[src/rtl/strobe_fifo.sv]
// Strobe-in / strobe-out word FIFO; 1-cycle latency from acceptance to strobe_out when empty.
// Backpressure: ready_in gates the head (PULSE=0) or strobes free-run (PULSE=1); strobe_in while full and not popping is dropped and flagged.
module strobe_fifo #(
  parameter int WIDTH = 8,
  parameter int DEPTH = 4,
  parameter int PULSE = 0
) (
  input  logic                       clk,
  input  logic                       reset_n,
  input  logic                       strobe_in,
  input  logic [WIDTH-1:0]           data_in,
  input  logic                       ready_in,
  output logic                       strobe_out,
  output logic [WIDTH-1:0]           data_out,
  output logic [$clog2(DEPTH+1)-1:0] count,
  output logic                       full,
  output logic                       overflow,
  input  logic                       clear_overflow
);

  localparam int AW = (DEPTH > 1) ? $clog2(DEPTH) : 1;
  localparam int CW = $clog2(DEPTH + 1);
  localparam logic [CW-1:0] FULL_CNT = CW'(DEPTH);

  logic [WIDTH-1:0] mem [DEPTH];
  logic [AW-1:0]    rd_ptr;
  logic [AW-1:0]    wr_ptr;
  logic [CW-1:0]    cnt;
  logic             ovf;
  logic             pulse_mode;
  logic             pop;
  logic             push;

  assign pulse_mode = (PULSE != 0);

  // All outputs come from registered state; ready_in/strobe_in only steer the next edge.
  assign strobe_out = (cnt != '0);
  assign full       = (cnt == FULL_CNT);
  assign count      = cnt;
  assign overflow   = ovf;
  assign data_out   = mem[rd_ptr];

  assign pop  = strobe_out & (ready_in | pulse_mode);
  assign push = strobe_in & (~full | pop);

  // When full with push and pop together, wr_ptr equals rd_ptr: the head is read out
  // combinationally this cycle and overwritten at the same edge.
  always_ff @(posedge clk) begin
    if (push) begin
      mem[wr_ptr] <= data_in;
    end
  end

  always_ff @(posedge clk) begin
    if (!reset_n) begin
      rd_ptr <= '0;
      wr_ptr <= '0;
      cnt    <= '0;
      ovf    <= 1'b0;
    end else begin
      if (push) begin
        wr_ptr <= wr_ptr + AW'(1);
      end
      if (pop) begin
        rd_ptr <= rd_ptr + AW'(1);
      end
      case ({push, pop})
        2'b10:   cnt <= cnt + CW'(1);
        2'b01:   cnt <= cnt - CW'(1);
        default: cnt <= cnt;
      endcase
      // A drop at the same edge as a clear wins, so no lost word goes unreported.
      if (strobe_in && !push) begin
        ovf <= 1'b1;
      end else if (clear_overflow) begin
        ovf <= 1'b0;
      end
    end
  end

endmodule

[config.mk]
export PLATFORM = ihp-sg13g2
export DESIGN_NAME = strobe_fifo
export DESIGN_NICKNAME = d
export VERILOG_FILES = /design/src/rtl/strobe_fifo.sv
export SDC_FILE = /design/constraint.sdc
export NUM_CORES = 1
export LEC_CHECK = 0
export BUFFER_PORTS_ARGS = -buffer_cell sg13g2_buf_2
export CAP_MARGIN = 10
export CORE_UTILIZATION = 40
export CTS_CLUSTER_DIAMETER = 200
export DETAILED_ROUTE_END_ITERATION = 10
export GPL_ROUTABILITY_DRIVEN = 0
export HOLD_SLACK_MARGIN = 0.06
export PLACE_DENSITY = 0.57
export SLEW_MARGIN = 10
export SYNTH_ARGS = -nofsm -noshare
export SYNTH_HDL_FRONTEND = slang
export SYNTH_SLANG_ARGS = --single-unit
[constraint.sdc]
create_clock -name clk -period 1.9 [get_ports clk]
set_clock_uncertainty 0.05 [all_clocks]
set_input_delay 0.38 -clock clk [delete_from_list [all_inputs] [get_ports clk]]
set_output_delay 0.38 -clock clk [all_outputs]
set_load 0.05 [all_outputs]
[ihp-sg13g2_excerpts/config.mk]
# Some lines of ihp-sg13g2/config.mk
# The design's config.mk overrides what is set with ?=.
export DONT_USE_CELLS += \
sg13g2_lgcp_1 \
sg13g2_sighold \
sg13g2_slgcp_1 \
sg13g2_dfrbp_2
export IO_PLACER_V ?= Metal2
export IO_PLACER_H ?= Metal3
export MIN_ROUTING_LAYER    ?= Metal2
export MAX_ROUTING_LAYER    ?= Metal5
[ihp-sg13g2_excerpts/tech.lef]
# Some lines of ihp-sg13g2/lef/sg13g2_tech.lef
LAYER Metal2
  TYPE ROUTING ;
  DIRECTION VERTICAL ;
  PITCH 0.48 ;
  WIDTH 0.20 ;
END Metal2
LAYER Metal3
  TYPE ROUTING ;
  DIRECTION HORIZONTAL ;
  PITCH 0.42 ;
  WIDTH 0.20 ;
END Metal3
LAYER Metal4
  TYPE ROUTING ;
  DIRECTION VERTICAL ;
  PITCH 0.48 ;
  WIDTH 0.20 ;
END Metal4
LAYER Metal5
  TYPE ROUTING ;
  DIRECTION HORIZONTAL ;
  PITCH 0.42 ;
  WIDTH 0.20 ;
END Metal5
# Some lines of ihp-sg13g2/lef/sg13g2_stdcell.lef
SITE CoreSite
  CLASS CORE ;
  SIZE 0.48 BY 3.78 ;
END CoreSite
[ihp-sg13g2_excerpts/setRC.tcl]
# Some lines of ihp-sg13g2/setRC.tcl
# kohm/um and pF/um, for estimates until the routed wires are extracted.
set_layer_rc -layer Metal2 -resistance 2.53519E-03 -capacitance 1.69121E-04
set_layer_rc -layer Metal3 -resistance 1.54329E-03 -capacitance 1.82832E-04
set_layer_rc -layer Metal4 -resistance 6.31424E-04 -capacitance 1.66454E-04
set_layer_rc -layer Metal5 -resistance 6.84051E-04 -capacitance 8.57431E-05
set_wire_rc -signal -resistance 2.07259E-03 -capacitance 1.73072E-04
set_wire_rc -clock -resistance 2.48603E-03 -capacitance 1.44812E-04
[ihp-sg13g2_excerpts/cells.lib]
/* An excerpt, not the whole library; the values are those that the flow read. It holds, for a
   selection of cell families, the type with the most instances after synthesis (run 1). It also
   covers part of the worst setup path after synthesis (run 1). Some of that path's arcs have their
   delay table, in full. Where several tables fit an arc's edges, the slowest sets its delay; tables
   that set no delay on this path are left out. Other cells, attributes and tables are omitted. */
/* ihp-sg13g2/lib/sg13g2_stdcell_typ_1p20V_25C.lib */
library (sg13g2_stdcell_typ_1p20V_25C) {
  delay_model : table_lookup;
  capacitive_load_unit (1,pf);
  leakage_power_unit : "1pW";
  time_unit : "1ns";
  voltage_unit : "1V";
  nom_temperature : 25;
  nom_voltage : 1.2;
  operating_conditions (sg13g2_stdcell_typ_1p20V_25C) {
    process : 1;
    temperature : 25;
    voltage : 1.2;
  }
  lu_table_template (TIMING_DELAY_7x7ds1) {
    variable_1 : input_net_transition;
    variable_2 : total_output_net_capacitance;
  }
  cell (sg13g2_a21oi_1) {
    area : 9.072;
    cell_leakage_power : 114.477;
    pin (Y) {
      direction : "output";
      function : "!((A1*A2)+B1)";
      max_capacitance : 0.3;
    }
    pin (A1) {
      direction : "input";
      capacitance : 0.00301392;
      rise_capacitance : 0.00298592;
      fall_capacitance : 0.00304192;
    }
    pin (A2) {
      direction : "input";
      capacitance : 0.00304949;
      rise_capacitance : 0.00309582;
      fall_capacitance : 0.00300316;
    }
    pin (B1) {
      direction : "input";
      capacitance : 0.00287829;
      rise_capacitance : 0.0029488;
      fall_capacitance : 0.00280779;
    }
  }
  cell (sg13g2_dfrbpq_1) {
    area : 48.9888;
    cell_leakage_power : 510.516;
    pin (Q) {
      direction : "output";
      function : "IQ";
      max_capacitance : 0.3;
      timing () {
        related_pin : "CLK";
        timing_sense : non_unate;
        timing_type : rising_edge;
        cell_rise (TIMING_DELAY_7x7ds1) {
          index_1 ("0.0186, 0.0966, 0.174, 0.3294, 0.6408, 1.263, 2.5074");
          index_2 ("0.001, 0.0234, 0.039, 0.0648, 0.108, 0.18, 0.3");
          values ( \
            "0.156312, 0.221556, 0.264872, 0.336742, 0.456284, 0.655461, 0.98727", \
            "0.193883, 0.259702, 0.303134, 0.374646, 0.494267, 0.693571, 1.02603", \
            "0.219552, 0.28525, 0.328671, 0.400172, 0.519756, 0.718981, 1.05283", \
            "0.258003, 0.323679, 0.367198, 0.438686, 0.558207, 0.75734, 1.0894", \
            "0.313349, 0.378983, 0.422406, 0.494019, 0.613563, 0.812697, 1.14462", \
            "0.389671, 0.455303, 0.498808, 0.570266, 0.689911, 0.889149, 1.22102", \
            "0.492522, 0.55849, 0.601935, 0.673454, 0.793027, 0.992345, 1.32417" \
          );
        }
      }
    }
    pin (CLK) {
      direction : "input";
      capacitance : 0.00276968;
      rise_capacitance : 0.00296935;
      fall_capacitance : 0.00253673;
    }
    pin (D) {
      direction : "input";
      capacitance : 0.00141962;
      rise_capacitance : 0.00140953;
      fall_capacitance : 0.00142972;
    }
    pin (RESET_B) {
      direction : "input";
      capacitance : 0.00508666;
      rise_capacitance : 0.00509659;
      fall_capacitance : 0.00507838;
    }
    ff (IQ,IQN) {
      clear : "RESET_B'";
      clocked_on : "CLK";
      next_state : "D";
    }
  }
  cell (sg13g2_mux2_1) {
    area : 18.144;
    cell_leakage_power : 246.339;
    pin (X) {
      direction : "output";
      function : "(!S*A0)+(S*A1)";
      max_capacitance : 0.3;
      timing () {
        related_pin : "S";
        timing_sense : negative_unate;
        timing_type : combinational;
        when : "(A0 * !A1)";
        cell_fall (TIMING_DELAY_7x7ds1) {
          index_1 ("0.0186, 0.0966, 0.174, 0.3294, 0.6408, 1.263, 2.5074");
          index_2 ("0.001, 0.0234, 0.039, 0.0648, 0.108, 0.18, 0.3");
          values ( \
            "0.138607, 0.204684, 0.240811, 0.299048, 0.395457, 0.555442, 0.821987", \
            "0.171992, 0.237997, 0.274246, 0.332492, 0.428918, 0.58914, 0.855724", \
            "0.193266, 0.259153, 0.295551, 0.353757, 0.450214, 0.610351, 0.876965", \
            "0.223782, 0.289763, 0.326061, 0.384371, 0.480781, 0.640974, 0.90745", \
            "0.268417, 0.334422, 0.370815, 0.429111, 0.525507, 0.685743, 0.952196", \
            "0.330238, 0.396961, 0.433315, 0.491585, 0.588106, 0.748273, 1.01484", \
            "0.412935, 0.481315, 0.517845, 0.576458, 0.672935, 0.833431, 1.0999" \
          );
        }
      }
    }
    pin (A0) {
      direction : "input";
      capacitance : 0.00278055;
      rise_capacitance : 0.00282301;
      fall_capacitance : 0.00273808;
    }
    pin (A1) {
      direction : "input";
      capacitance : 0.00288461;
      rise_capacitance : 0.0029269;
      fall_capacitance : 0.00284232;
    }
    pin (S) {
      direction : "input";
      capacitance : 0.00505031;
      rise_capacitance : 0.00509659;
      fall_capacitance : 0.00500403;
    }
  }
  cell (sg13g2_nand2_1) {
    area : 7.2576;
    cell_leakage_power : 81.2456;
    pin (Y) {
      direction : "output";
      function : "!(A*B)";
      max_capacitance : 0.3;
    }
    pin (A) {
      direction : "input";
      capacitance : 0.00288593;
      rise_capacitance : 0.00292764;
      fall_capacitance : 0.00284422;
    }
    pin (B) {
      direction : "input";
      capacitance : 0.00297812;
      rise_capacitance : 0.00309603;
      fall_capacitance : 0.0028602;
    }
  }
  cell (sg13g2_nor2_1) {
    area : 7.2576;
    cell_leakage_power : 82.9235;
    pin (Y) {
      direction : "output";
      function : "!(A+B)";
      max_capacitance : 0.3;
    }
    pin (A) {
      direction : "input";
      capacitance : 0.00304068;
      rise_capacitance : 0.00301218;
      fall_capacitance : 0.00306918;
    }
    pin (B) {
      direction : "input";
      capacitance : 0.00291906;
      rise_capacitance : 0.00299277;
      fall_capacitance : 0.00284534;
    }
  }
}
# Word-level counts from Yosys, hierarchy flattened

Memories as Yosys holds them, arrays and structs flattened. A register that Yosys moved wholly into a read port is not among the register bits.
Cells that the tools add are included.

Bits in writable memories: 32
Bits in registers: 8
Logic and storage cells: 28
Output and inout bits: 14
ROM bits: 0
Bits in latches: 0
Memories kept: 1
Input port bits: 13

Add/subtract/negate cells: 4
Multiplexer cells: 7
Div/mod/pow operators: 0
$mul: 0
Equality and inequality tests: 3
Reductions and logical operators: 5
Shifts and indexed selects: 0
Magnitude comparators: 0
Bitwise logic cells: 4

Memory list:

| name | depth | bits a word | read ports | clocked after memory_dff | wr ports | RTL line | RTL |
|---|---|---|---|---|---|---|---|
| mem  | 4     | 8           | 1          | 1                        | 1        | 25       | `logic [WIDTH-1:0] mem [DEPTH];` |

Operators with widths:

| cell                  | count |
|---|---|
| $pmux W3 S2           | 1 |
| $add A2 B1 Y2 const B | 2 |
| $mux W1               | 4 |
| $mux W2               | 2 |
| $reduce_bool A2 Y1    | 2 |
| $add A3 B1 Y3 const B | 1 |
| $eq A3 B3 Y1 const B  | 1 |
| $reduce_bool A3 Y1    | 1 |
| $sub A3 B1 Y3 const B | 1 |
| $and A1 B1 Y1         | 2 |
| $eq A2 B1 Y1 const B  | 1 |
| $eq A2 B2 Y1 const B  | 1 |
| $logic_and A1 B1 Y1   | 1 |
| $logic_not A1 Y1      | 1 |
| $not A1 Y1            | 1 |
| $or A1 B1 Y1          | 1 |

# Logic depth before layout (Yosys ltp)

Gate-level depths: netlist (run 1).

Depth after elaboration: 7
Gate-level depth with buffers: 6
Gate-level depth less buffers: 4

# Worst setup path before layout (run 1)

OpenSTA, ideal clock, no wires.

Path kind: reg2reg
Start point: reg cnt[0] (netlist: count[0])
End point: mem mem[0][0]
Path buffers: 0
Stages on the path, launching flop included: 5
Required time: 1.728 ns
Setup slack: 0.595 ns
Data arrival time: 1.134 ns
Period minus slack after synthesis: 1.305 ns
Library setup time: 0.122 ns
Path through: dfrbpq_1 nand2b_2 o21ai_1 nor3_2 mux2_1

Word-level cells in the longest chain between the ends: 6
Elaborated cells on any way between the ends: 8
Classes of those cells: eq/ne: 1; mux: 2; bitwise: 4; reduce/logical: 1

RTL lines:

| item                                               | RTL line | RTL |
|---|---|---|
| start, declared                                    | 28       | `logic [CW-1:0] cnt;` |
| start signal, assigned                             | 68       | `2'b10: cnt <= cnt + CW'(1);` |
| start signal, assigned                             | 69       | `2'b01: cnt <= cnt - CW'(1);` |
| start signal, assigned                             | 70       | `default: cnt <= cnt;` |
| $reduce_bool A3 Y1 or $eq A3 B3 Y1 (tied branches) | 37, 38   |  |
| $and A1 B1 Y1 or $not A1 Y1 (tied branches)        | 43, 44   |  |
| $or A1 B1 Y1 (*)                                   | 44       | `assign push = strobe_in & (~full \| pop);` |
| $and A1 B1 Y1 (*)                                  | 44       |  |
| $mux W1 (*)                                        | 49       | `if (push) begin` |
| $mux W1 (implied by the code) (*)                  | 50       | `mem[wr_ptr] <= data_in;` |
| end, declared                                      | 25       |  |

Every way passes the cells marked *; elsewhere a longest branch is shown, timed or not.

# Cells and area after synthesis (run 1), for the excerpt's cell types

Cells by type:

| cell                          | count | area of all instances (µm²) |
|---|---|---|
| dfrbpq_1                      | 42    | 2057.5 |
| mux2_1                        | 32    | 580.6 |
| nor2_1                        | 10    | 72.6 |
| a21oi_1                       | 5     | 45.4 |
| nand2_1                       | 5     | 36.3 |
| types not in the excerpt (21) | 44    | 691.2 |
| total                         | 138   | 3483.6 |

# Cell delays on the worst setup path before layout (run 1)

OpenSTA, ideal clock, no wires.

Path kind: reg2reg
Launch clock arrival: 0.0000 ns

Arcs:

| cell     | pins     | transitions  | slew at the input (ns) | load (pF) | cell delay (ns) | arrival at the output (ns) |
|---|---|---|---|---|---|---|
| dfrbpq_1 | CLK to Q | rise to rise | 0.0000                 | 0.0745    | 0.3546          | 0.3546 |
| nand2b_2 | A_N to Y | rise to rise | 0.3080                 | 0.0065    | 0.1759          | 0.5305 |
| o21ai_1  | A1 to Y  | rise to fall | 0.0584                 | 0.0159    | 0.1259          | 0.6564 |
| nor3_2   | C to Y   | fall to rise | 0.1122                 | 0.0408    | 0.2605          | 0.9169 |
| mux2_1   | S to X   | rise to fall | 0.2883                 | 0.0014    | 0.2170          | 1.1338 |

Data arrival time: 1.1338 ns
Required time: 1.7284 ns
Setup slack: 0.5945 ns

==> flow_summary.yaml, run 1 <==
route:
  routed_wirelength_mm: 5.36
  maxUsedRoutingLayer: "Metal4"
  route.metal3.wl_mm: 2.20
  metal4RoutedLength_um: 64
  metal2_layer_wirelength_in_the_final_routing_mm: 3.09
  detailedRoute.firstPassIterationCount: 4
  post_drt_via_cell_ratio: 5.44
  detail_route.drc_violations: 0
  postRouteAntennaNets: 0
  detailroute.via_count: 1185
  detail_route.wl_per_cell_um: 24.6
  dr.first_iter.drc_count: 57
clock_network:
  clk-insertion-delay-late_ns: 0.23
  cts-root-to-sink-buffers: 2
  cts-root-buf: "buf_4"
  worst_setup_hold_path_clk_slew_ns: 0.05
  cts-hold-fix-buffers: 0
  cts_buffers: 9
  post_cts.resized_instances: 0
  postCtsSetupBuffers: 0
  clkSinkCount: 42
  htreeDepth: 3
  cts_tree: "built"
die:
  num_io_pins: 27
  die_w_um: 128
  rows: 24
  tapCellCount: 0
  initial_standard_cell_utilization_of_the_core_pct: 41.5
  core_mm2: 0.00840
  dieArea_mm2: 0.0165
  die_span_y_um: 128
setup_path:
  endpoint_kind: "output port"
  required_ns: 1.47
  critical_path_type: "reg2out"
  cp_data_arrival_time_ns: 1.17
  critical_path_peak_fanout: 8
  r2r_slack_ns: 0.65
  critical_path.startpoint_type: "flop"
placement:
  buffer_ports.inserted: 26
  postPlaceCellArea_mm2: 0.00398
  place.detailed.hpwl_mm: 3.95
hold_path:
  hold_path_class: "in2reg"
timing:
  post-route-period-util_pct: 84.1
  report.final.hold_viol_count: 0
  pins_over_their_fanout_limit: 0
  worst-slew-pin-transition_ns: 0.437
  timing.fmax_mhz: 626
  timing.final.max_slew_violations: 0
  setup_viol_count_final: 0
  fin_tns_setup_ns: 0
  slew-limit-headroom_pct: 82.6
  rsz0062_at_grt: "false"
  final.min_clock_period_ns: 1.60
power_and_ir_drop:
  powerDensity_mw_per_mm2: 558
  power.static_leakage_nw: 288
  worst_supply_voltage_drop_on_vdd_mv: 3.01
global_route:
  grt_start_max_net_pins: 9
  grt_util_all_layers_pct: 4.93
  grt_antenna_before_repair: 0
  grt_pass1_vias: 1295
  global_route_wire_length_before_repair_mm: 8.32
  total_congestion_overflow: 0
synth:
  synth_cell_type_count: 26
  synth-seq-area-share_pct: 59.1
  number_of_warnings_printed_during_yosys_synthesis: 1
  synth_flop_cell: "dfrbpq_1"
  synth_cells: 138
  synth.ff_latch_count: 42
  synth_area_leaders: "dfrbpq_1 (59%), mux2_1 (17%), mux4_1 (8.8%)"
  synth_top_area_share_pct: 59.1
  yosys.area.top_type: "dfrbpq_1"
  netlist_area_mm2: 0.00348
  syn_area_per_cell_um2: 25.2
finish:
  insertedDiodeCount: 0
  final_cell_mix: "dfrbpq_1 (42), tiehi (42), mux2_1 (32), buf_2 (26), nor2_1 (10)"
  layout-drive-gt1-share_pct: 18.3
  area_delta_synth_final_pct: 19.0
  layout.filler_cells: 468
  stdcell_area_mm2: 0.00415
  nets: 227
outcome:
  outcome: "finished clean"
job:
  max_cap_viol_count: 0
## worst max-delay path, cell delays in order (launching register included)
cell      delay [ns]
dfrbpq_1        0.47
mux4_1          0.33
buf_2           0.15
## logic make-up after synthesis
logic type,count (synthesis),share of synthesized area [%]
AO/OA/AOI/OAI,10,2.71
XOR/XNOR,5,2.08
buffers and inverters,8,2.08
flip-flops,42,59.1
multiplexers,40,25.4
other,1,0.208
AND/OR/NAND/NOR,32,8.44
## cell type report
class	count	area, um^2	share of cell area, %
clock inverter	6	32.7	0.788
multi-input combinational	87	1350	32.5
clock buffer	9	131	3.15
inverter	3	16.3	0.394
tie	42	305	7.35
sequential	42	2060	49.6
timing repair buffer	29	258	6.21
## state kept, by name, indices dropped and copies added (netlist names), named ones only
name      flops
count         3
wr_ptr        2
overflow      1
mem          32
rd_ptr        2
## power breakdown
part	total (mW)	switching (mW)	internal [mW]
combinational	0.355	0.162	0.193
sequential	1.57	0.0842	1.49
clock	0.383	0.200	0.183
total	2.31	0.446	1.87
## metal layers
layer / track usage, % / vias up
Metal5: 0 / -
Metal4: 0 / 0
Metal3: 7.22 / 9
Metal2: 13.2 / 527
Metal1: - / 649
## cells in the mapped netlist, types with 2 or more instances
master,n
dfrbpq_1,42
mux2_1,32
nor2_1,10
mux4_1,8
a21oi_1,5
nand2_1,5
xor2_1,4
inv_1,3
nand3_1,3
nor2b_1,3
o21ai_1,3
a22oi_1,2
and2_1,2
buf_1,2
buf_2,2
nor3_2,2
## stage by stage
step / std cells / util (%) / hold WS [ns] / total power, mW / worst slack (ns)
2_1_floorplan: 179 / - / 0.249 / 1.85 / 0.595
3_3_place_gp: 203 / 47.4 / 0.258 / 1.93 / 0.489
3_5_place_dp: 203 / 47.4 / 0.260 / 1.95 / 0.446
4_1_cts: 218 / 49.3 / 0.254 / 2.34 / 0.281
5_1_grt: 218 / 49.3 / 0.256 / 2.41 / 0.237
6_report: 218 / 49.3 / 0.266 / 2.31 / 0.302
## path summary, 6_finish.rpt
check | startpoint | endpoint | cells past startpoint
setup / recovery | flop | data_out[5] | 2
hold / removal | reset_n | count[2] | 3
setup reg to reg | count[2] | mem[3][5] | 4
hold reg to reg | mem[1][5] | mem[1][5] | 1
Note: power is estimated with default switching activity, not from simulation.
==> inputs of run 2 (changes only) <==
- PLACE_DENSITY: 0.57 -> 0.6
- clock period: 1.9 -> 1.3 ns (I/O delays scaled with it)
==> flow_summary.yaml, run 2 (synthesis gave the netlist of run 1 again) <==
timing:
  worst-slew-pin-transition_ns: 0.370
  timing.fmax_mhz: 823
  final.min_clock_period_ns: 1.21
  slew-limit-headroom_pct: 85.2
  setup_viol_count_final: 0
  report.final.hold_viol_count: 0
  fin_tns_setup_ns: 0
  post-route-period-util_pct: 93.5
  timing.final.max_slew_violations: 0
  pins_over_their_fanout_limit: 0
  rsz0062_at_grt: "false"
  final_critical_path_setup_slack_ns: 0.0850
setup_path:
  critical_path.n_buffers_inverters: 2
  critical_path.startpoint_type: "flop"
  slowest_stage_cell_cp: "or3_2"
  cp_cell_sequence: "buf_1 > or3_2 > buf_2"
  cp_top_family: "buffers and inverters"
  required_ns: 0.99
  cp_data_arrival_time_ns: 0.90
  r2r_slack_ns: 0.13
  critical_path_peak_fanout: 8
  critical_path_type: "reg2out"
  endpoint_kind: "output port"
  cpPeakStageDelay_ns: 0.20
power_and_ir_drop:
  net-switching-power_mw: 0.661
  powerDensity_mw_per_mm2: 804
  worst_supply_voltage_drop_on_vdd_mv: 4.55
  combinationalPowerShare_pct: 15.8
  p_int_mw: 2.74
  power.static_leakage_nw: 279
  fin_total_pwr_mw: 3.41
  pwr-share-clk_pct: 16.9
  sw_frac_of_total_pct: 19.4
  seq_power_share_pct: 67.4
global_route:
  global_route.usage.metal3_pct: 7.46
  grt_use_metal2_pct: 13.2
  global_route_wire_length_before_repair_mm: 8.75
  gr-usage-metal4_pct: 0
  grt_start_max_net_pins: 9
  grt.busiest_layer: "Metal2"
  grt_pass1_vias: 1321
  grt_util_all_layers_pct: 5.00
  grt_antenna_before_repair: 0
  total_congestion_overflow: 0
placement:
  place.detailed.hpwl_mm: 4.23
  dpl.cell_count: 208
  preCtsSetupSlack_ns: 0.0168
  buffer_ports.inserted: 26
finish:
  finish.cell_count_without_fillers: 225
  layout-drive-gt1-share_pct: 20.0
  nets: 233
  sequential_cell_area_mm2: 0.00206
  insertedDiodeCount: 0
  final_cell_mix: "tiehi (42), dfrbpq_1 (39), mux2_1 (32), buf_2 (26), nor2_1 (10)"
  area_delta_synth_final_pct: 21.6
  area_used_by_multi_input_combinational_logic_mm2: 0.00135
  regMostFlops: "mem"
  layout.core_utilization_pct: 50.4
  largest_register_ff_count: 32
  layout.filler_cells: 489
  layout.cells.most_common: "tiehi"
route:
  postRouteAntennaNets: 0
  detailedRoute.firstPassIterationCount: 4
  routed_wirelength_mm: 5.56
  detail_route.drc_violations: 0
  dr.first_iter.drc_count: 62
  post_drt_via_cell_ratio: 5.33
  detail_route.wl_per_cell_um: 24.7
  detailroute.via_count: 1199
outcome:
  outcome: "finished clean"
clock_network:
  htreeDepth: 3
  clk-insertion-delay-late_ns: 0.22
  worst_setup_hold_path_clk_slew_ns: 0.05
  cts-hold-fix-buffers: 0
  cts-root-buf: "buf_4"
  cts-root-to-sink-buffers: 2
  cts_buffers: 9
  cts_tree: "built"
  clkSinkCount: 42
die:
  rows: 24
  die_span_y_um: 128
  initial_standard_cell_utilization_of_the_core_pct: 41.5
  num_io_pins: 27
  die_w_um: 128
  tapCellCount: 0
  dieArea_mm2: 0.0165
  core_mm2: 0.00840
job:
  max_cap_viol_count: 0
hold_path:
  hold_path_class: "in2reg"
==> run 2: cell count changes in the layout (fill, tap and decap cells not counted), sizes merged <==
| cell | change |
|---|---|
| buf | +7 |
==> run 2: path summary, 6_finish.rpt <==
check | startpoint | end | cells after the start
worst min-delay path | reset_n | count[2] | 3
worst max register to register | count[1] | mem[0][7] | 4
worst max-delay path | count[0] | strobe_out | 3
worst min register to register | mem[2][3] | mem[2][3] | 1
==> run 2: metrics by stage <==
step	instance area (um^2)	hold slack, ns
4_1_cts	4200	0.157
5_1_grt	4230	0.147
2_1_floorplan	3780	0.249
3_5_place_dp	4030	0.262
3_3_place_gp	4030	0.258
6_report	4230	0.169
==> run 2: worst min-delay path: cells and delay by family <==
kind                   cells  cell delay [ns]
buffers and inverters      1             0.06
AO/OA/AOI/OAI              1             0.05
AND/OR/NAND/NOR            1             0.04
==> run 2: layer usage <==
| metal | wire length, um | vias to the layer above |
|---|---|---|
| Metal1 | - | 665 |
| Metal2 | 3240 | 532 |
| Metal3 | 2320 | 2 |
| Metal4 | 2 | 0 |
| Metal5 | 0 | - |
==> run 2: final cells by class <==
cell class | instances | area share, %
clock buffers | 10 | 3.26
flip-flops and latches | 42 | 48.7
inverters | 3 | 0.386
repair buffers | 35 | 7.88
multi-input cells | 87 | 31.8
clock inverters | 6 | 0.771
tie cells | 42 | 7.20
==> run 2: power groups by stage <==
stage / clock (mW) / combinational, mW / sequential, mW
4_1_cts: 0.593 / 0.540 / 2.30
3_3_place_gp: 0 / 0.524 / 2.31
2_1_floorplan: 0 / 0.422 / 2.28
3_5_place_dp: 0 / 0.536 / 2.32
5_1_grt: 0.647 / 0.582 / 2.32
6_report: 0.574 / 0.537 / 2.30
==> run 2: timing repair <==
action                                  CTS  global route
gates resized for setup                   0             2
setup buffers                             0             1
endpoints found under the setup margin    0            12
